--- src/rtl/tagged_record_pkg.sv ---
// Types shared by the tagged-record serializer and deserializer.
// Pure declarations; no logic, no latency.
// Backpressure is not applicable to a package.
package tagged_record_pkg;

    localparam int unsigned MAX_PAY = 8;

    typedef enum logic [1:0] {
        TAG_BYTE     = 2'd0,
        TAG_SHORTINT = 2'd1,
        TAG_INT      = 2'd2,
        TAG_LONGINT  = 2'd3
    } tag_e;

    typedef struct packed {
        tag_e        tag;
        logic [63:0] payload;
    } record_t;

    // Number of payload bytes that follow a tag byte.
    function automatic int unsigned tag_len(tag_e t);
        case (t)
            TAG_BYTE:     return 1;
            TAG_SHORTINT: return 2;
            TAG_INT:      return 4;
            default:      return MAX_PAY;
        endcase
    endfunction

endpackage

--- src/rtl/tagged_record_deserializer.sv ---
// Reassembles byte-stream tagged records (tag, then N LSB-first payload bytes) into record_t.
// Latency: record valid the cycle after its last payload byte; one byte/cycle sustained.
// Backpressure: while a record waits, in_ready follows out_ready; illegal tags dropped and counted.
module tagged_record_deserializer
    import tagged_record_pkg::*;
#(
    parameter bit SIGN_EXTEND = 1'b1,
    parameter int ERR_W       = 8
) (
    input  logic             clk,
    input  logic             rst,
    input  logic             in_valid,
    output logic             in_ready,
    input  logic [7:0]       in_data,
    output logic             out_valid,
    input  logic             out_ready,
    output record_t          out_rec,
    output logic             err_pulse,
    output logic [ERR_W-1:0] err_count
);

    typedef enum logic [1:0] {
        S_TAG  = 2'd0,
        S_PAY  = 2'd1,
        S_HOLD = 2'd2
    } state_e;

    state_e           r_state;
    state_e           w_state_nxt;
    tag_e             r_tag;
    logic [2:0]       r_cnt;
    logic [63:0]      r_acc;
    logic             r_out_valid;
    record_t          r_out_rec;
    logic             r_err_pulse;
    logic [ERR_W-1:0] r_err_count;

    logic        w_xfer;
    logic        w_tag_legal;
    logic        w_tag_accept;
    logic        w_pay_accept;
    logic        w_out_xfer;
    tag_e        w_tag_in;
    logic [2:0]  w_cnt_load;
    logic [3:0]  w_len;
    logic [2:0]  w_idx;
    logic [5:0]  w_sbit;
    logic [63:0] w_acc_new;
    logic [63:0] w_mask;
    logic [63:0] w_ext;

    // in_ready is a function of state only, except while holding a record.
    assign in_ready     = (r_state == S_HOLD) ? out_ready : 1'b1;
    assign w_xfer       = in_valid && in_ready;
    assign w_out_xfer   = r_out_valid && out_ready;
    assign w_tag_legal  = (in_data[7:2] == 6'd0);
    assign w_tag_in     = tag_e'(in_data[1:0]);
    assign w_cnt_load   = 3'(tag_len(w_tag_in) - 1);
    // A byte taken in S_HOLD is the next frame's tag byte.
    assign w_tag_accept = w_xfer && ((r_state == S_TAG) || (r_state == S_HOLD));
    assign w_pay_accept = w_xfer && (r_state == S_PAY);
    assign w_len        = 4'(tag_len(r_tag));
    assign w_idx        = 3'(w_len - 4'd1 - {1'b0, r_cnt});
    assign w_sbit       = 6'({w_len, 3'b000} - 7'd1);

    assign out_valid = r_out_valid;
    assign out_rec   = r_out_rec;
    assign err_pulse = r_err_pulse;
    assign err_count = r_err_count;

    // Next-state decode.
    always_comb begin
        w_state_nxt = r_state;
        case (r_state)
            S_TAG:   if (w_xfer && w_tag_legal) w_state_nxt = S_PAY;
            S_PAY:   if (w_xfer && (r_cnt == 3'd0)) w_state_nxt = S_HOLD;
            S_HOLD:  if (out_ready) w_state_nxt = (w_xfer && w_tag_legal) ? S_PAY : S_TAG;
            default: w_state_nxt = S_TAG;
        endcase
    end

    // Accumulator with the incoming payload byte merged, then width-extended.
    always_comb begin
        w_acc_new = r_acc;
        w_acc_new[{w_idx, 3'b000} +: 8] = in_data;
        w_mask = (w_len == 4'd8) ? '1 : ((64'd1 << {w_len, 3'b000}) - 64'd1);
        w_ext  = w_acc_new & w_mask;
        if (SIGN_EXTEND && w_acc_new[w_sbit]) w_ext = w_ext | ~w_mask;
    end

    // State register.
    always_ff @(posedge clk) begin
        if (rst) r_state <= S_TAG;
        else     r_state <= w_state_nxt;
    end

    // Tag/payload capture, output register and error counter.
    always_ff @(posedge clk) begin
        if (rst) begin
            r_tag       <= TAG_BYTE;
            r_cnt       <= 3'd0;
            r_acc       <= '0;
            r_out_valid <= 1'b0;
            r_out_rec   <= '0;
            r_err_pulse <= 1'b0;
            r_err_count <= '0;
        end else begin
            r_err_pulse <= 1'b0;
            if (w_out_xfer) r_out_valid <= 1'b0;
            if (w_tag_accept) begin
                if (w_tag_legal) begin
                    r_tag <= w_tag_in;
                    r_cnt <= w_cnt_load;
                    r_acc <= '0;
                end else begin
                    r_err_pulse <= 1'b1;
                    if (r_err_count != '1) r_err_count <= r_err_count + ERR_W'(1);
                end
            end
            if (w_pay_accept) begin
                r_acc <= w_acc_new;
                r_cnt <= r_cnt - 3'd1;
                if (r_cnt == 3'd0) begin
                    r_out_rec   <= '{tag: r_tag, payload: w_ext};
                    r_out_valid <= 1'b1;
                end
            end
        end
    end

endmodule

--- config.mk ---
export PLATFORM = asap7
export DESIGN_NAME = tagged_record_deserializer
export DESIGN_NICKNAME = d
export VERILOG_FILES = /design/src/rtl/tagged_record_pkg.sv /design/src/rtl/tagged_record_deserializer.sv
export SDC_FILE = /design/constraint.sdc
export NUM_CORES = 1
export LEC_CHECK = 0
export BUFFER_PORTS_ARGS = -buffer_cell BUFx2_ASAP7_75t_R
export CORE_MARGIN = 1.5
export CORE_UTILIZATION = 65
export CORNER = TC
export DETAILED_ROUTE_END_ITERATION = 8
export HOLD_SLACK_MARGIN = 10.0
export PLACE_DENSITY_LB_ADDON = 0.08
export SETUP_SLACK_MARGIN = 10.0
export SYNTH_ARGS = -nofsm -noshare
export SYNTH_HDL_FRONTEND = slang
export SYNTH_SLANG_ARGS = --single-unit
--- constraint.sdc ---
# times in ps, capacitances in fF
create_clock -name clk -period 580 [get_ports clk]
set_input_delay 145 -clock clk [delete_from_list [all_inputs] [get_ports clk]]
set_output_delay 145 -clock clk [all_outputs]
set_load 0.5 [all_outputs]
--- asap7_excerpts/config.mk ---
# Some lines of asap7/config.mk
# The design's config.mk overrides what is set with ?=.
export DONT_USE_CELLS          = *x1p*_ASAP7* *xp*_ASAP7*
export DONT_USE_CELLS          += SDF* ICG*
export MIN_ROUTING_LAYER       ?= M2
export MIN_CLK_ROUTING_LAYER   ?= M4
export MAX_ROUTING_LAYER       ?= M7
--- asap7_excerpts/tech.lef ---
# Some lines of asap7/lef/asap7_tech_1x_201209.lef
LAYER M1
  TYPE ROUTING ;
  DIRECTION VERTICAL ;
  PITCH 0.036 ;
  WIDTH 0.018 ;
END M1
LAYER M2
  TYPE ROUTING ;
  DIRECTION HORIZONTAL ;
  WIDTH 0.018 ;
  PITCH 0.045 0.036 ;
END M2
LAYER M3
  TYPE ROUTING ;
  DIRECTION VERTICAL ;
  PITCH 0.036 ;
  WIDTH 0.018 ;
END M3
LAYER M4
  TYPE ROUTING ;
  DIRECTION HORIZONTAL ;
  PITCH 0.048 ;
  WIDTH 0.024 ;
END M4
LAYER M5
  TYPE ROUTING ;
  DIRECTION VERTICAL ;
  PITCH 0.048 ;
  WIDTH 0.024 ;
END M5
LAYER M6
  TYPE ROUTING ;
  DIRECTION HORIZONTAL ;
  PITCH 0.064 ;
  WIDTH 0.032 ;
END M6
LAYER M7
  TYPE ROUTING ;
  DIRECTION VERTICAL ;
  PITCH 0.064 ;
  WIDTH 0.032 ;
  TYPE ROUTING ;
  DIRECTION VERTICAL ;
END M7
# Some lines of asap7/lef/asap7sc7p5t_28_R_1x_220121a.lef
SITE asap7sc7p5t
  CLASS CORE ;
  SIZE 0.054 BY 0.270 ;
END asap7sc7p5t
--- asap7_excerpts/setRC.tcl ---
# Some lines of asap7/setRC.tcl
# Resistance in kohm and capacitance in fF, per um of wire. Final timing uses extracted values instead.
set_layer_rc -layer M2 -resistance 4.62311E-02 -capacitance 1.84542E-01
set_layer_rc -layer M3 -resistance 3.63251E-02 -capacitance 1.53955E-01
set_layer_rc -layer M4 -resistance 2.03083E-02 -capacitance 1.89434E-01
set_layer_rc -layer M5 -resistance 1.93005E-02 -capacitance 1.71593E-01
set_layer_rc -layer M6 -resistance 1.18619E-02 -capacitance 1.76146E-01
set_layer_rc -layer M7 -resistance 1.25311E-02 -capacitance 1.47030E-01
set_wire_rc -signal -resistance 3.23151E-02 -capacitance 1.73323E-01
set_wire_rc -clock -resistance 5.13971E-02 -capacitance 1.44549E-01
--- asap7_excerpts/cells.lib ---
/* An excerpt, not the whole library; the values are those that the flow read. Cells: for some kinds
   of gate, the type with the most total area after synthesis of the first run. Some cells of the
   worst setup path after layout of the first run are included. Delay tables are given for some arcs
   of that path, cut to the rows and columns near its slews and loads. The other tables are samples,
   cut to their first index points. Units and nominal conditions, the same in each file, are given
   once. Everything else is left out. */
/* asap7/lib/NLDM/asap7sc7p5t_AO_RVT_TT_nldm_211120.lib.gz */
library (asap7sc7p5t_AO_RVT_TT_nldm_211120) {
  delay_model : table_lookup;
  capacitive_load_unit (1,ff);
  leakage_power_unit : "1pW";
  time_unit : "1ps";
  voltage_unit : "1V";
  input_threshold_pct_fall : 50;
  input_threshold_pct_rise : 50;
  nom_temperature : 25;
  nom_voltage : 0.7;
  output_threshold_pct_fall : 50;
  output_threshold_pct_rise : 50;
  slew_lower_threshold_pct_fall : 10;
  slew_lower_threshold_pct_rise : 10;
  slew_upper_threshold_pct_fall : 90;
  slew_upper_threshold_pct_rise : 90;
  operating_conditions (PVT_0P7V_25C) {
    process : 1;
    temperature : 25;
    voltage : 0.7;
  }
  cell (AO32x1_ASAP7_75t_R) {
    area : 0.11664;
    leakage_power () {
      value : 118.948;
    }
    pin (Y) {
      direction : output;
      function : "(A1 * A2 * A3) + (B1 * B2)";
    }
    pin (A1) {
      direction : input;
      capacitance : 0.502399;
    }
    pin (A2) {
      direction : input;
      capacitance : 0.416872;
    }
    pin (A3) {
      direction : input;
      capacitance : 0.465327;
    }
    pin (B1) {
      direction : input;
      capacitance : 0.443051;
    }
    pin (B2) {
      direction : input;
      capacitance : 0.401133;
    }
  }
}
/* asap7/lib/NLDM/asap7sc7p5t_INVBUF_RVT_TT_nldm_220122.lib.gz */
library (asap7sc7p5t_INVBUF_RVT_TT_nldm_211120) {
  lu_table_template (delay_template_7x7_x1) {
    variable_1 : input_net_transition;
    variable_2 : total_output_net_capacitance;
  }
  cell (BUFx3_ASAP7_75t_R) {
    area : 0.08748;
    pin (Y) {
      direction : output;
      function : "A";
      timing () {
        related_pin : "A";
        timing_sense : positive_unate;
        timing_type : combinational;
        cell_rise (delay_template_7x7_x1) {
          index_1 ("80, 160, 320");
          index_2 ("2.88, 5.76");
          values ( \
            "35.2581, 39.5581", \
            "44.8229, 49.3642", \
            "56.99, 62.0785" \
          );
        }
      }
    }
    pin (A) {
      direction : input;
      capacitance : 0.62959;
    }
  }
  cell (INVx1_ASAP7_75t_R) {
    area : 0.04374;
    leakage_power () {
      value : 51.1588;
    }
    pin (Y) {
      direction : output;
      function : "!A";
    }
    pin (A) {
      direction : input;
      capacitance : 0.619928;
    }
  }
}
/* asap7/lib/NLDM/asap7sc7p5t_OA_RVT_TT_nldm_211120.lib.gz */
library (asap7sc7p5t_OA_RVT_TT_nldm_211120) {
  lu_table_template (delay_template_7x7_x1) {
    variable_1 : input_net_transition;
    variable_2 : total_output_net_capacitance;
  }
  cell (OA21x2_ASAP7_75t_R) {
    area : 0.10206;
    leakage_power () {
      value : 177.822;
    }
    pin (Y) {
      direction : output;
      function : "(A1 * B) + (A2 * B)";
    }
    pin (A1) {
      direction : input;
      capacitance : 0.554684;
    }
    pin (A2) {
      direction : input;
      capacitance : 0.584891;
    }
    pin (B) {
      direction : input;
      capacitance : 0.572654;
    }
  }
  cell (OA31x2_ASAP7_75t_R) {
    area : 0.2187;
    pin (Y) {
      direction : output;
      function : "(A1 * B1) + (A2 * B1) + (A3 * B1)";
      timing () {
        related_pin : "A1";
        timing_sense : positive_unate;
        timing_type : combinational;
        cell_fall (delay_template_7x7_x1) {
          index_1 ("10, 20, 40, 80");
          index_2 ("1.44, 2.88, 5.76");
          values ( \
            "25.5428, 29.086, 34.9003", \
            "27.5738, 31.1064, 36.925", \
            "31.0092, 34.6143, 40.5033", \
            "35.7742, 39.5231, 45.6034" \
          );
        }
      }
    }
    pin (A1) {
      direction : input;
      capacitance : 0.881756;
    }
    pin (A2) {
      direction : input;
      capacitance : 0.886317;
    }
    pin (A3) {
      direction : input;
      capacitance : 1.06364;
    }
    pin (B1) {
      direction : input;
      capacitance : 0.5018;
    }
  }
}
/* asap7/lib/NLDM/asap7sc7p5t_SEQ_RVT_TT_nldm_220123.lib */
library (asap7sc7p5t_SEQ_RVT_TT_nldm_220123) {
  lu_table_template (delay_template_7x7) {
    variable_1 : input_net_transition;
    variable_2 : total_output_net_capacitance;
  }
  power_lut_template (passive_power_template_7x1) {
    variable_1 : input_transition_time;
  }
  cell (DFFHQNx1_ASAP7_75t_R) {
    area : 0.2916;
    leakage_power () {
      value : 229.737;
    }
    pin (QN) {
      direction : output;
      function : "IQN";
      timing () {
        related_pin : "CLK";
        timing_sense : non_unate;
        timing_type : rising_edge;
        cell_rise (delay_template_7x7) {
          index_1 ("10, 20, 40");
          index_2 ("5.76, 11.52");
          values ( \
            "74.7336, 98.3684", \
            "77.9935, 101.628", \
            "83.3979, 107.046" \
          );
        }
      }
    }
    pin (CLK) {
      direction : input;
      capacitance : 0.474736;
      internal_power () {
        when : "(!D * !QN)";
        fall_power (passive_power_template_7x1) {
          index_1 ("5, 10");
          values ( \
            "0.573837, 0.570405" \
          );
        }
      }
    }
    pin (D) {
      direction : input;
      capacitance : 0.558822;
    }
    ff (IQN,IQNN) {
      clocked_on : "CLK";
      next_state : "!D";
    }
  }
}
/* asap7/lib/NLDM/asap7sc7p5t_SIMPLE_RVT_TT_nldm_211120.lib.gz */
library (asap7sc7p5t_SIMPLE_RVT_TT_nldm_211120) {
  lu_table_template (delay_template_7x7_x1) {
    variable_1 : input_net_transition;
    variable_2 : total_output_net_capacitance;
  }
  cell (AND3x1_ASAP7_75t_R) {
    area : 0.08748;
    pin (Y) {
      direction : output;
      function : "(A * B * C)";
      timing () {
        related_pin : "B";
        timing_sense : positive_unate;
        timing_type : combinational;
        cell_rise (delay_template_7x7_x1) {
          index_1 ("20, 40");
          index_2 ("2.88, 5.76, 11.52");
          values ( \
            "36.5231, 48.3377, 71.2109", \
            "40.6426, 52.5282, 75.4107" \
          );
        }
      }
    }
    pin (A) {
      direction : input;
      capacitance : 0.589755;
    }
    pin (B) {
      direction : input;
      capacitance : 0.553015;
    }
    pin (C) {
      direction : input;
      capacitance : 0.55229;
    }
  }
  cell (OR3x1_ASAP7_75t_R) {
    area : 0.08748;
    pin (Y) {
      direction : output;
      function : "(A) + (B) + (C)";
      timing () {
        related_pin : "B";
        timing_sense : positive_unate;
        timing_type : combinational;
        cell_rise (delay_template_7x7_x1) {
          index_1 ("20, 40, 80, 160");
          index_2 ("1.44, 2.88, 5.76");
          values ( \
            "21.6863, 27.5411, 39.0138", \
            "25.8686, 31.7771, 43.2836", \
            "31.4438, 37.3344, 48.8049", \
            "38.7073, 44.6286, 56.1119" \
          );
        }
      }
    }
    pin (A) {
      direction : input;
      capacitance : 0.591509;
    }
    pin (B) {
      direction : input;
      capacitance : 0.553062;
    }
    pin (C) {
      direction : input;
      capacitance : 0.553348;
    }
  }
}
# Use of the excerpt's cells after synthesis of the first run
[synth_cell_usage] cell_type="DFFHQNx1" n=147 total_area_um2=42.865
[synth_cell_usage] cell_type="OA21x2" n=114 total_area_um2=11.635
[synth_cell_usage] cell_type="OA31x2" n=34 total_area_um2=7.436
[synth_cell_usage] cell_type="AO32x1" n=53 total_area_um2=6.182
[synth_cell_usage] cell_type="INVx1" n=136 total_area_um2=5.949
[synth_cell_usage] cell_type="AND3x1" n=54 total_area_um2=4.724
[synth_cell_usage] cell_type="OR3x1" n=30 total_area_um2=2.624
[synth_cell_usage] cell_type="BUFx3" n=6 total_area_um2=0.525
[synth_cell_usage] cell_type="types not in the excerpt (31)" n=378 total_area_um2=38.724
[synth_cell_usage] cell_type="total" n=952 total_area_um2=120.664

# Slew, load and delay along the final worst setup path of the first run
# With extracted wires. A load is pins plus wire; the timer also models wire resistance, so a delay can differ from the table's value at that load.
[layout_launch] path_type="register to register" launch_clock_arrival_ps=83.5
[layout_path_arcs] cell_type="DFFHQNx1" arc="CLK->QN" edge_in_out="rise->rise" input_wire_delay_ps=0.0 in_slew_ps=14.7 fanout=13 load_fF=9.43 cell_delay_ps=90.7 t_out_ps=174.2
[layout_path_arcs] cell_type="BUFx3" arc="A->Y" edge_in_out="rise->rise" input_wire_delay_ps=1.4 in_slew_ps=95.8 fanout=7 load_fF=5.61 cell_delay_ps=41.1 t_out_ps=216.7
[layout_path_arcs] cell_type="AND3x1" arc="B->Y" edge_in_out="rise->rise" input_wire_delay_ps=0.4 in_slew_ps=23.0 fanout=6 load_fF=5.61 cell_delay_ps=48.0 t_out_ps=265.1
[layout_path_arcs] cell_type="OA21x2" arc="A1->Y" edge_in_out="rise->rise" input_wire_delay_ps=0.6 in_slew_ps=56.5 fanout=14 load_fF=14.50 cell_delay_ps=59.8 t_out_ps=325.5
[layout_path_arcs] cell_type="OR3x1" arc="B->Y" edge_in_out="rise->rise" input_wire_delay_ps=2.7 in_slew_ps=74.7 fanout=3 load_fF=2.38 cell_delay_ps=34.5 t_out_ps=362.7
[layout_path_arcs] cell_type="AOI211x1" arc="A1->Y" edge_in_out="rise->fall" input_wire_delay_ps=0.1 in_slew_ps=25.3 fanout=10 load_fF=10.03 cell_delay_ps=71.1 t_out_ps=434.0
[layout_path_arcs] cell_type="BUFx6f" arc="A->Y" edge_in_out="fall->fall" input_wire_delay_ps=3.1 in_slew_ps=141.0 fanout=11 load_fF=11.75 cell_delay_ps=50.2 t_out_ps=487.3
[layout_path_arcs] cell_type="OA31x2" arc="A1->Y" edge_in_out="fall->fall" input_wire_delay_ps=3.6 in_slew_ps=26.0 fanout=1 load_fF=0.80 cell_delay_ps=27.0 t_out_ps=517.9
[layout_capture] t_arrival_ps=517.9 required_ps=657.4 setup_slack_ps=139.5

==> run summary, run 1 <==
The run finished with clean final reports. The tools report the total instance count after detailed placement as 1083. Port buffering added 88 buffers. The tools report the number of gates resized after CTS as 0.

TritonCTS built the clock tree. Fill cells in the final layout number 1050. Share of cells above drive strength 1: 39.94%.

The tools report the number of slew-limit violations in the final report as 0. Setup violations remaining at the end of the flow were counted as 0. Synthesis produced a netlist with a net count of 964. The floorplan step set the die height to 16.62 um. The destination of the worst register-to-register timing path is out_rec[32]$_SDFFE_PP0P_.

The floorplan step defined a core boundary enclosing 183.7 sq um. Path category of the worst min-delay check: reg2reg. The setup check on the worst reg-to-reg path leaves a slack of 139 ps. The critical path contains buffers and inverters numbering 2 combined.

The number of diodes was 0; the flip-flop and latch count after synthesis was 147. The global route total overflow is 0, and the number of warnings reported in the yosys synthesis log is 1. The tools report the critical path launch point type as a flop. The signal on the critical path passes through BUFx3 > AND3x1 > OA21x2 > OR3x1 > AOI211x1 > BUFx6f > OA31x2. Startpoint of the worst register-to-register path: r_cnt[1]$_SDFFE_PP0P_.

The number of setup buffers added after CTS is 0. The hold slack was 56.99 ps. The run gives 518 ps as the endpoint arrival time on the critical path.

For the number of H-tree branching levels, the log shows 4. The total negative slack for setup checks was 0 ps; the average wire per cell in the routed design was 2.145 um. The largest driver fanout on the critical path came out at 14. The initial cell density of the core was 65.68%. Setup repair after global routing left no endpoint under its margin.

IR analysis of the VDD net gives a maximum drop of 0.001904 V. The run gives 3824 um as the first-pass GRT wire length. The logs give 28.38% for the tightest slew margin relative to the limit and 276.4 sq um for the area of the die. For the via count of the first global-routing pass, the log shows 7845. The endpoint class of the critical path was a flop. The sum of M4 wire segment lengths after detailed routing was 217 um; the number of nets still failing antenna checks after routing was 0. The detailed router finished its first iteration with 185 violations. The final period demand of the worst path is 440.5 ps, and the clock slew at the register clock pins of the worst setup and hold paths is 16 ps. Compared with the post-synthesis result, the final layout area differs by 8.809%. The routed wire length was 2389 um; the maximum number of pins on one net before global-route repair was 47. The final count of hold timing violations was 0.

Max-cap violations in this run came to 0. The share of the cycle needed by the critical path after routing was 75.96%; the wire length on M3 was 1195 um. Clock skew on the completed layout was measured at 4.869 ps. Of the synthesized area, sequential elements account for 35.52%.

The initialized floorplan defines 50 standard-cell rows. For this block, wires on M2 add up to 911 um. Synthesis produced 952 cells. Hold repair after CTS inserted 0 buffers.

TritonCTS created 17 clock buffers. Once detailed placement completed, the half-perimeter wirelength came to 1589 um. The number of different library cells in the post-synthesis netlist is 39, and the routability congestion estimate from global placement is 0.5713. The instance count along the most critical hold path is 1, and the length in cells of the worst reg-to-reg path is 7. For the pin with the worst max-slew slack, the measured transition is 229.2 ps.

The largest total area in the synthesized netlist belongs to DFFHQNx1. In this run the mean area of a mapped cell was 0.1267 sq um. For this design, the slowest cell found on the critical path is DFFHQNx1.

Kind of cell adding the most delay to the critical path: compound AO/OA/AOI/OAI gates. The width of the chip works out to 16.62 um. The largest single stage delay on the critical path is 91 ps.

By area the synthesized netlist is led by DFFHQNx1 (36%), OA21x2 (9.6%), OA31x2 (6.2%). The number of iterations in the first detailed-routing pass is 4, and the leakage power summed over all cells is 0.1373 uW. The TritonCTS sink count came out at 147. Power spread over the standard cell area amounts to 4827 mW/mm^2.

The category of the critical setup timing path was reg2reg. The worst hold path terminates at err_count[7]$_SDFFE_PP0P_. The net count of the finished layout is 1014. The total power of the final layout was 633.8 uW; the remaining routing DRC violations was 0. The tools report the maximum count of clock buffers along a single path as 2. The share of synthesized flip-flops with an asynchronous set or reset is 0%.

Start point of the worst hold path: err_count[7]$_SDFFE_PP0P_. In the routed layout, each cell is associated on average with a via count of 7.785. Pin placement for this block handled 89 I/O pins. The detailed router placed 8673 vias in this run. The tree is rooted in a BUFx4.

The post-synthesis instance area is 120.7 sq um. In the synthesized netlist the dominant register cell turns out to be DFFHQNx1. Excluding fillers, the count of instances in the completed layout stands at 1114. Of the post-synthesis cell area, the dominant cell type holds 35.52%. The maximum frequency from static timing analysis came out at 2.270 GHz.

The overall track demand over capacity in global routing is 10.37%, and the clock latency of the later-clocked register in the worst-skew pair is 84 ps. At the worst endpoint, the required time is 657 ps.
power breakdown:
| part | total (uW) | switching [uW] | internal, uW |
|---|---|---|---|
| Sequential | 304 | 0.924 | 303 |
| Combinational | 25.2 | 17.6 | 7.53 |
| Clock | 305 | 117 | 188 |
cells by family (layout without fill, tap and decap cells):
family / count (synthesis) / in the layout / synth area share (%)
compound gates: 333 / 333 / 34.76
simple gates: 252 / 252 / 19.04
buf+inv: 218 / 280 / 10.40
flops: 147 / 147 / 35.52
xor+xnor: 2 / 2 / 0.2658
placed cells by master, fill, tap and decap left out, types with 5 or more instances in the layout:
cell type	n
AND2x2	51
AND3x1	54
AND4x1	5
AO21x1	39
AO32x1	53
AOI211x1	8
AOI21x1	25
AOI221x1	16
BUFx10	18
BUFx2	90
BUFx3	18
DFFHQNx1	147
INVx1	135
NAND2x1	39
NAND3x1	5
NOR2x1	15
OA211x2	17
OA21x2	114
OA31x2	34
OAI21x1	19
OR2x2	35
OR3x1	30
OR4x1	8
cell usage after synthesis (3+ instances only):
library cell and count:
AO21x1 39, BUFx2 64, OR2x2 35, AOI221x1 16
AND4x1 5, AND5x1 3, OR5x1 3, INVx1 136
OR4x1 8, BUFx3 6, NOR2x1 15, AO31x2 3
NAND2x1 39, OR3x1 30, AND2x2 51, BUFx6f 7
AO32x1 53, OA211x2 17, OAI21x1 19, DFFHQNx1 147
OA31x2 34, OA21x2 114, AOI211x1 8, AND3x1 54
AOI21x1 25, NAND3x1 5
how the worst max path moves through the flow:
stage / from / to / cells past startpoint
after floorplan: in_valid / out_rec[34]$_SDFFE_PP0P_ / 8
after global placement: in_data[4] / r_acc[18]$_SDFFE_PP0P_ / 7
after detailed placement: in_data[4] / r_acc[16]$_SDFFE_PP0P_ / 7
after CTS: r_tag[1]$_SDFFE_PP0P_ / out_rec[52]$_SDFFE_PP0P_ / 7
after global routing: r_cnt[1]$_SDFFE_PP0P_ / out_rec[54]$_SDFFE_PP0P_ / 7
final: r_cnt[1]$_SDFFE_PP0P_ / out_rec[32]$_SDFFE_PP0P_ / 7
through the flow:
stage / setup slack [ps] / utilization [%] / instance area (sq um)
after floorplan: 204.3 / - / 120.7
after global placement: 88.08 / 68.42 / 125.7
after detailed placement: 83.48 / 68.42 / 125.7
after CTS: 140.6 / 71.47 / 131.3
after global routing: 122.7 / 71.47 / 131.3
final: 139.5 / 71.47 / 131.3
sequential cells by signal (all words and copies together), names as in the netlist:
register,cells
r_tag,2
out_rec,66
r_acc,64
err_pulse,1
r_cnt,3
out_valid,1
err_count,8
r_state,2
cell type report:
type / instances / area, sq um / area share (%)
Multi-Input combinational cell: 587 / 65.25 / 49.69
Sequential cell: 147 / 42.87 / 32.65
Timing Repair Buffer: 109 / 8.427 / 6.419
Inverter: 140 / 6.240 / 4.753
Clock buffer: 27 / 5.263 / 4.009
Tap cell: 100 / 2.916 / 2.221
Clock inverter: 4 / 0.3353 / 0.2554
metal layers:
metal	vias to the layer above	global-route usage (%)	share of wire, %
M7	-	0	0
M6	0	0	0
M3	496	21.56	50
M5	0	2.723	2.7
M2	4670	23.44	38
M4	84	2.438	9.1
M1	3423	-	-
Note: power is estimated with default switching activity, not from simulation.
==> run 2, diff against run 1 <==
--- a/config.mk
+++ b/config.mk
@@ -5,9 +5,10 @@
 export SDC_FILE = /design/constraint.sdc
 export NUM_CORES = 1
 export LEC_CHECK = 0
+export ABC_AREA = 1
 export BUFFER_PORTS_ARGS = -buffer_cell BUFx2_ASAP7_75t_R
 export CORE_MARGIN = 1.5
-export CORE_UTILIZATION = 65
+export CORE_UTILIZATION = 54
 export CORNER = TC
 export DETAILED_ROUTE_END_ITERATION = 8
 export HOLD_SLACK_MARGIN = 10.0
==> constraint.sdc (replaced) <==
# times in ps, capacitances in fF
create_clock -name clk -period 361 [get_ports clk]
set_input_delay 90.25 -clock clk [delete_from_list [all_inputs] [get_ports clk]]
set_output_delay 90.25 -clock clk [all_outputs]
set_load 0.5 [all_outputs]
==> run 2 against run 1 <==
Fmax increased by 27%. Final area decreased by 1.2%. Final cell count increased by 2.7%. Power increased by 68%. Synthesized area decreased by 4.8%. Sequential share of layout area increased by 0.40 points. Sequential cell count unchanged. Combinational power increased to 2.7 times the previous value. Critical path depth increased by 4. Highest routed layer unchanged.
==> run summary, run 2 <==
The area added between synthesis and finish is 12.96%. The count of endpoints failing setup in the final report is 0 (unchanged), and the final instance area is 129.7 sq um (-1.2%). The run gives 2189 um (-8.4%) as the routed wire length. The max capacitance violation total is 0 (unchanged), and the register area is 42.88 sq um (about the same). The average cell area after synthesis came out at 0.1214 sq um (-4.2%). Kind of cell adding the most delay to the critical path: compound AO/OA/AOI/OAI gates. The run gives 2 (unchanged) as the maximum count of clock buffers along a single path. The final period demand of the worst path was 345.9 ps (-94.60 ps); the share of power burned in registers was 45.9% (-2.0 points). For the M3 track demand over resource in global routing, the log shows 17.73% (-3.8 points).

The maximum frequency from static timing analysis was 2.891 GHz (+27%); the share of synthesized flip-flops with an asynchronous set or reset was 0% (unchanged). The destination of the worst register-to-register timing path is out_rec[58]$_SDFFE_PP0P_. The average wire per cell in the routed design works out to 1.913 um (-11%). The synthesized instance count came out at 946 (-0.63%). The width of the chip is 17.58 um (+5.8%). The largest driver fanout on the critical path works out to 16 (+2).

The tools report the part of the Yosys area used for sequential elements as 37.32% (+1.8 points). The most frequently used cell type in the post-synthesis netlist is DFFHQNx1. The clock latency of the later-clocked register in the worst-skew pair is 88 ps (+4 ps), and the total buffers and inverters traversed by the critical path is 3 (+1).

The flow ran to the end, and the final reports show no timing, DRC or antenna violations. The ratio of total power to cell area is 8185 mW/mm^2 (+70%), and the TritonCTS buffer count is 17 (unchanged). The number of placement rows is 53 (+6.0%), and the initial cell density of the core is 55.25% (-10 points). The number of I/O port buffers works out to 88 (unchanged).

Share of the cycle needed by the critical path after routing: 95.83% (+20 points). The number of diodes is 0 (unchanged), and the detailed-route via count is 7778 (-10%). Among the stages of the critical path, the cell type that occurs most often is AOI21x1. For the maximum vdd ir drop, the log shows 0.002962 V (+56%).

The run gives 0 (unchanged) as the final count of hold timing violations. The synthesized design spends more area on one cell type than any other, namely DFFHQNx1. STA classifies the critical path startpoint as a flop. The first-iteration detailed-routing DRC count is 92 (-50%). The run gives 11.34 ps (+6.474 ps) as the worst clock skew on the final layout. The worst setup path is of the reg2reg kind.

The tools report the net switching power as 244.9 uW (+81%). For the leakage power summed over all cells, the log shows 0.1385 uW (+0.94%). The path category of the worst min-delay check was in2reg. The clock network fraction of design power is 47.8% (-0.3 points). The run gives 15 ps (-124 ps) as the worst-case register-to-register setup slack.

The area of placed instances is 123.3 sq um (-1.9%). The number of different library cells in the post-synthesis netlist is 27 (-31%). The flip-flop and latch count after synthesis is 147 (unchanged). The routability congestion estimate from global placement was 0.5580 (-2.3%).

The tools report the endpoint class of the critical path as a flop. The internal power of the cells came out at 816.8 uW (+64%). Multi-input combinational cell area: 61.59 sq um (-5.6%). The tree is rooted in a BUFx4. The worst register-to-register path begins at r_tag[0]$_SDFFE_PP0P_. The number of H-tree branching levels was 4 (unchanged); the fraction of synthesized cell area taken by the top area cell type was 37.32% (+1.8 points).

The clock slew at the register clock pins of the worst setup and hold paths was 16 ps (about the same); the net count of the mapped netlist was 958 (-0.62%). For the first-pass GRT wire length, the log shows 3536 um (-7.5%). The number of hold buffers added after CTS came out at 0 (unchanged). The M4 track demand over resource is 2.289% (-0.15 points), and the TritonCTS sink count is 147 (unchanged).

The proportion of power drawn by combinational gates is 6.3% (+2.3 points). The largest stage delay on the critical path came out at 65 ps (-26 ps). The length in cells of the worst reg-to-reg path was 11 (+4); the share of cells above drive strength 1 was 32.47% (-7.5 points).

The endpoint arrival time on the critical path is 413 ps (-105 ps), and the vertical die dimension is 17.58 um (+5.8%). The tools report the count of fill cells added during filler insertion as 1154 (+9.9%). By area the synthesized netlist is led by DFFHQNx1 (37%), AOI21x1 (13%), AO21x1 (8.7%).

The tools report the tightest slew margin relative to the limit as 52.86% (+24 points). The commonest cells after synthesis are DFFHQNx1 (147), AOI21x1 (125), AO21x1 (114), INVx1 (98), NOR2x1 (92). Following the worst setup path forward leads to its endpoint at out_rec[58]$_SDFFE_PP0P_. The M2 track demand over resource is 20.34% (-3.1 points). The run gives 8.755% (-1.6 points) as the overall track demand over capacity in global routing. The total negative slack for setup checks is 0 ps (unchanged), and the number of nets still failing antenna checks after routing is 0 (unchanged). The number of flip-flops in the largest register works out to 66 (unchanged). The commonest non-fill, non-tap cell in the layout was DFFHQNx1. Placeable core region: 207.9 sq um (+13%). For the area of the die, the log shows 309.2 sq um (+12%). The via density per instance came out at 6.799 (-13%).

The logs give 74 (+57%) for the maximum number of pins on one net before global-route repair and 428 ps (-229 ps) for the required time of the critical path. The critical path depth is 11 (+4). The tools report the final-stage net count as 1038 (+2.4%).

The number of iterations in the first detailed-routing pass is 3 (-1). Routing layer with the top usage in global route: M2. Number of slew-limit violations in the final report: 0 (unchanged). The tools report the half-perimeter wire length of the detailed placement result as 1451 um (-8.7%). The library cells used most frequently in the layout, excluding fill and tap cells, are DFFHQNx1 (146), AOI21x1 (125), AO21x1 (114).

Setup repair after global routing could not meet its margin everywhere. The number of placed I/O pins was 89 (unchanged); the global route total overflow was 0 (unchanged). The largest individual stage delay along the critical path comes from the cell DFFHQNx1. The remaining routing DRC violations was 0 (unchanged); the via count of the first global-routing pass was 7279 (-7.2%).

The number of warnings reported in the yosys synthesis log was 1 (unchanged); the instance count along the most critical hold path was 3 (+2). The actual slew at the worst max-slew pin came out at 150.8 ps (-78.33 ps). Walking the worst path, the cells encountered are BUFx6f > NAND2x2 > XOR2x2 > AOI21x1 > BUFx3 > AOI21x1 > OAI21x1 > AOI21x1 > OAI21x1 > BUFx10 > AOI21x1.

The most common flop cell mapped by yosys is DFFHQNx1. The critical path starts at r_tag[0]$_SDFFE_PP0P_. The post-synthesis instance area is 114.8 sq um (-4.8%).

TritonCTS built the clock tree. Share of total power consumed by net switching: 23.06% (+1.7 points).
run 2: cell types whose count changed in the layout (fill, tap and decap cells not counted), moves of 28 or more:
cell     before  now
AND3x1       54    8
OA21x2      114   72
OR2x2        35    7
AO32x1       53    0
AO21x1       39  114
OA31x2       34    0
AOI21x1      25  125
NOR2x1       15   92
NAND2x1      39   81
INVx1       135   94
run 2: metal layers:
metal | vias to the layer above | share of wire (%) | wire length [um]
M3 | 304 | 48 | 1057
M2 | 4203 | 42 | 921
M6 | 0 | 0 | 0
M7 | - | 0 | 0
M4 | 71 | 6.9 | 151
M5 | 0 | 2.7 | 59
M1 | 3200 | - | -
run 2: cell type report:
| class | count | area share [%] |
|---|---|---|
| Multi-Input combinational cell | 624 | 47.47 |
| Inverter | 103 | 3.630 |
| Sequential cell | 147 | 33.05 |
| Clock inverter | 7 | 0.6406 |
| Clock buffer | 24 | 3.990 |
| Tap cell | 106 | 2.383 |
| Timing Repair Buffer | 133 | 8.833 |
run 2: metrics by stage:
step	total power (uW)	cells	utilization, %	hold slack [ps]	setup WS, ps
2_1_floorplan	557.8	946	-	52.03	8.981
6_report	1062	1144	62.41	41.52	15.06
3_3_place_gp	568.6	1110	59.33	53.57	14.62
4_1_cts	1067	1141	62.22	36.76	14.78
5_1_grt	1084	1144	62.41	36.08	3.405
3_5_place_dp	568.6	1110	59.33	54.25	13.23
run 2: timing repair:
action,in CTS,in global routing
endpoints found under the setup margin,0,55
gates resized for setup,0,6
setup buffers,0,2
run 2: power by group through the flow:
stage               sequential (uW)  combinational, uW  clock [uW]
floorplan                       503               54.9           0
global placement                503               65.6           0
detailed placement              503               65.6           0
CTS                             487               65.9         514
global route                    486               70.5         528
finish                          487               66.9         508
run 2: worst min path at each step:
stage | from | to | slack [ps]
after global placement | err_count[7]$_SDFFE_PP0P_ | err_count[7]$_SDFFE_PP0P_ | 54
after floorplan | err_count[7]$_SDFFE_PP0P_ | err_count[7]$_SDFFE_PP0P_ | 52
final | out_ready | out_valid$_SDFF_PP0_ | 42
after CTS | out_ready | out_valid$_SDFF_PP0_ | 37
after detailed placement | err_count[7]$_SDFFE_PP0P_ | err_count[7]$_SDFFE_PP0P_ | 54
after global routing | out_ready | out_valid$_SDFF_PP0_ | 36
run 2: worst reg2reg max path, delay by kind of cell (launching register included):
| family | cells | stage delay, ps |
|---|---|---|
| compound gates | 6 | 127 |
| xor+xnor | 1 | 38 |
| buf+inv | 3 | 87 |
| flops | 1 | 65 |
| simple gates | 1 | 14 |
run 2: logic make-up after synthesis:
kind of cell,count (synthesis),share of synthesized area [%]
AOI/OAI and AO/OA,334,30.21
and+or+nand+nor,285,22.61
buffers and inverters,175,9.153
DFF,147,37.32
xor gates and xnor gates,5,0.6982
==> run 3, diff against run 2 <==
--- a/config.mk
+++ b/config.mk
@@ -8,7 +8,7 @@
 export ABC_AREA = 1
 export BUFFER_PORTS_ARGS = -buffer_cell BUFx2_ASAP7_75t_R
 export CORE_MARGIN = 1.5
-export CORE_UTILIZATION = 54
+export CORE_UTILIZATION = 64
 export CORNER = TC
 export DETAILED_ROUTE_END_ITERATION = 8
 export HOLD_SLACK_MARGIN = 10.0
==> constraint.sdc (replaced) <==
# times in ps, capacitances in fF
create_clock -name clk -period 441 [get_ports clk]
set_input_delay 110.25 -clock clk [delete_from_list [all_inputs] [get_ports clk]]
set_output_delay 110.25 -clock clk [all_outputs]
set_load 0.5 [all_outputs]
==> run 3 against run 2 <==
Clock power fell by 12%. Clock skew fell by 4.9 ps. Non-clock buffer count fell by 17. Routed wire length fell by 3.4%. Hold slack improved by 12 ps. Die area fell by 13%. Final cell count fell by 2.1%. Clock-buffer cell count did not move. Sequential power fell by 18%. Setup slack improved by 26 ps. Register-to-register slack improved by 26 ps. Global-route usage rose by 0.95 points. Critical endpoint is now out_rec[34]$_SDFFE_PP0P_.
==> run summary, run 3 (same netlist as run 2, synthesis figures left out) <==
The post-route M2 wirelength is 836 um (-9.2%), and the utilization after layout is 72.56% (+10 points). The tools report the sum of M4 wire segment lengths after detailed routing as 165 um (+9.3%). TritonCTS buffer count: 17 (unchanged). Final count of hold timing violations: 0 (unchanged). The worst setup path is captured at a flop. Actual slew at the worst max-slew pin: 234.2 ps (+83.32 ps). Setup repair after global routing left no endpoint under its margin. STA classifies the critical path startpoint as a flop. The total negative slack for setup checks was 0 ps (unchanged).

The tools report the via count of the first global-routing pass as 7179 (-1.4%). The highest layer touched by signal routing is M5. The share of cells above drive strength 1 works out to 31.02% (-1.4 points). The vertical die dimension works out to 16.40 um (-6.8%). The number of diodes is 0 (unchanged), and the ratio of total power to cell area is 7002 mW/mm^2 (-14%). The tools report the routed wire length as 2115 um (-3.4%). The filler-free cell count of the finished design came out at 1120 (-2.1%). The number of gates resized after CTS came out at 0 (unchanged). Remaining routing DRC violations: 0 (unchanged). The detailed-route via count was 7787 (+0.12%); the maximum frequency from static timing analysis was 2.500 GHz (-14%). The total instance count after detailed placement was 1088 (-2.0%). The tools report the wire length on M3 as 1057 um (unchanged). Path category of the worst min-delay check: reg2reg. The first-iteration detailed-routing DRC count is 122 (+33%), and the largest driver fanout on the critical path is 32 (+16).

The max capacitance violation total is 0 (unchanged), and the placeable core region is 176.5 sq um (-15%). The number of placement rows came out at 49 (-7.5%). The run gives 268.8 sq um (-13%) as the area of the die. The run finished with clean final reports. The final-stage net count was 1021 (-1.6%). TritonCTS built the clock tree.

The logs give 3400 um (-3.8%) for the first-pass GRT wire length and 1394 um (-3.9%) for the half-perimeter wire length of the detailed placement result. Required time of the critical path: 508 ps (+80 ps). The tools report the routability congestion estimate from global placement as 0.5573 (-0.13%).

The share of the cycle needed by the critical path after routing was 90.72% (-5.1 points). The average wire per cell in the routed design was 1.888 um (-1.3%); the buffers inserted during post-CTS setup optimization was 0 (unchanged). The TritonCTS sink count was 147 (unchanged); the count of endpoints failing setup in the final report was 0 (unchanged). The global route total overflow was 0 (unchanged); the clock slew at the register clock pins of the worst setup and hold paths was 16 ps (about the same).

The worst clock skew on the final layout was 6.492 ps (-4.851 ps); the number of placed I/O pins was 89 (unchanged). The number of H-tree branching levels is 4 (unchanged), and the initial cell density of the core is 65.08% (+9.8 points). The maximum count of clock buffers along a single path was 2 (unchanged); the final period demand of the worst path was 400.1 ps (+54.14 ps). The clock latency of the later-clocked register in the worst-skew pair was 86 ps (-3 ps). The number of iterations in the first detailed-routing pass was 2 (-1).

The cell at the root of the clock tree is BUFx4. The tools report the maximum number of pins on one net before global-route repair as 74 (unchanged). The width of the chip works out to 16.40 um (-6.8%). The number of hold buffers added after CTS was 0 (unchanged); the number of slew-limit violations in the final report was 0 (unchanged). Number of nets still failing antenna checks after routing: 0 (unchanged).

The setup path with the least slack is of type reg2reg. For the tightest slew margin relative to the limit, the log shows 26.83% (-26 points). The number of flip-flops in the largest register came out at 66 (unchanged). Leaving out fill and tap cells, the most frequent cell in the layout is DFFHQNx1. The maximum vdd ir drop was 0.002738 V (-7.6%). The endpoint arrival time on the critical path was 467 ps (+54 ps). The leakage power summed over all cells is 0.1342 uW (-3.1%), and the hold slack is 53.75 ps (+12.22 ps). The via density per instance is 6.953 (+2.3%). The area added between synthesis and finish is 11.49%. The overall track demand over capacity in global routing is 9.701% (+0.95 points). The number of I/O port buffers is 88 (unchanged). The library cells used most frequently in the layout, excluding fill and tap cells, are DFFHQNx1 (147), AOI21x1 (125), AO21x1 (114).
## run 3: stage by stage
stage	power, uW	cell area (sq um)	setup slack, ps
floorplan	456.4	114.8	48.53
CTS	900.7	128.0	64.32
finish	896.6	128.0	40.92
global route	914.4	128.0	46.27
detailed placement	463.6	121.3	46.78
global placement	463.5	121.3	52.30
## run 3: routing by layer
layer | vias to the layer above | global-route usage (%)
M5 | 0 | 2.391
M6 | 0 | 0
M4 | 62 | 2.957
M1 | 3167 | -
M7 | - | 0
M3 | 312 | 19.92
M2 | 4246 | 21.81
## run 3: worst max-delay path: stages, from the launching register on
cell and delay (ps):
DFFHQNx1 80, NAND2x1 40, XOR2x2 37, AOI21x1 28, OAI21x1 26, NOR2x2 17, OAI21x1 19, AOI21x1 31
OAI21x1 17, BUFx6f 27, AOI21x1 26
## run 3: where the power goes
group	leakage, uW	switching (uW)	total (uW)	internal, uW
Clock	0.00948	169	446	277
Combinational	0.0926	36.3	51.7	15.3
Sequential	0.0322	1.14	399	397
Total	0.134	207	897	690
## run 3: layout make-up
cell class	count	area [sq um]
clock buffers	24	5.555
fillers	961	48.42
flip-flops and latches	147	42.87
repair buffers	116	9.390
inverters	103	4.680
clock inverters	8	1.225
well taps	98	2.858
multi-input cells	624	61.47
## run 3: path summary, 6_finish.rpt
kind,start,to,slack (ps),cells past startpoint
hold reg to reg,err_count[7]$_SDFFE_PP0P_,err_count[7]$_SDFFE_PP0P_,54,1
setup reg to reg,r_tag[1]$_SDFFE_PP0P_,out_rec[34]$_SDFFE_PP0P_,41,10
setup / recovery,r_tag[1]$_SDFFE_PP0P_,out_rec[34]$_SDFFE_PP0P_,41,10
hold / removal,err_count[7]$_SDFFE_PP0P_,err_count[7]$_SDFFE_PP0P_,54,1
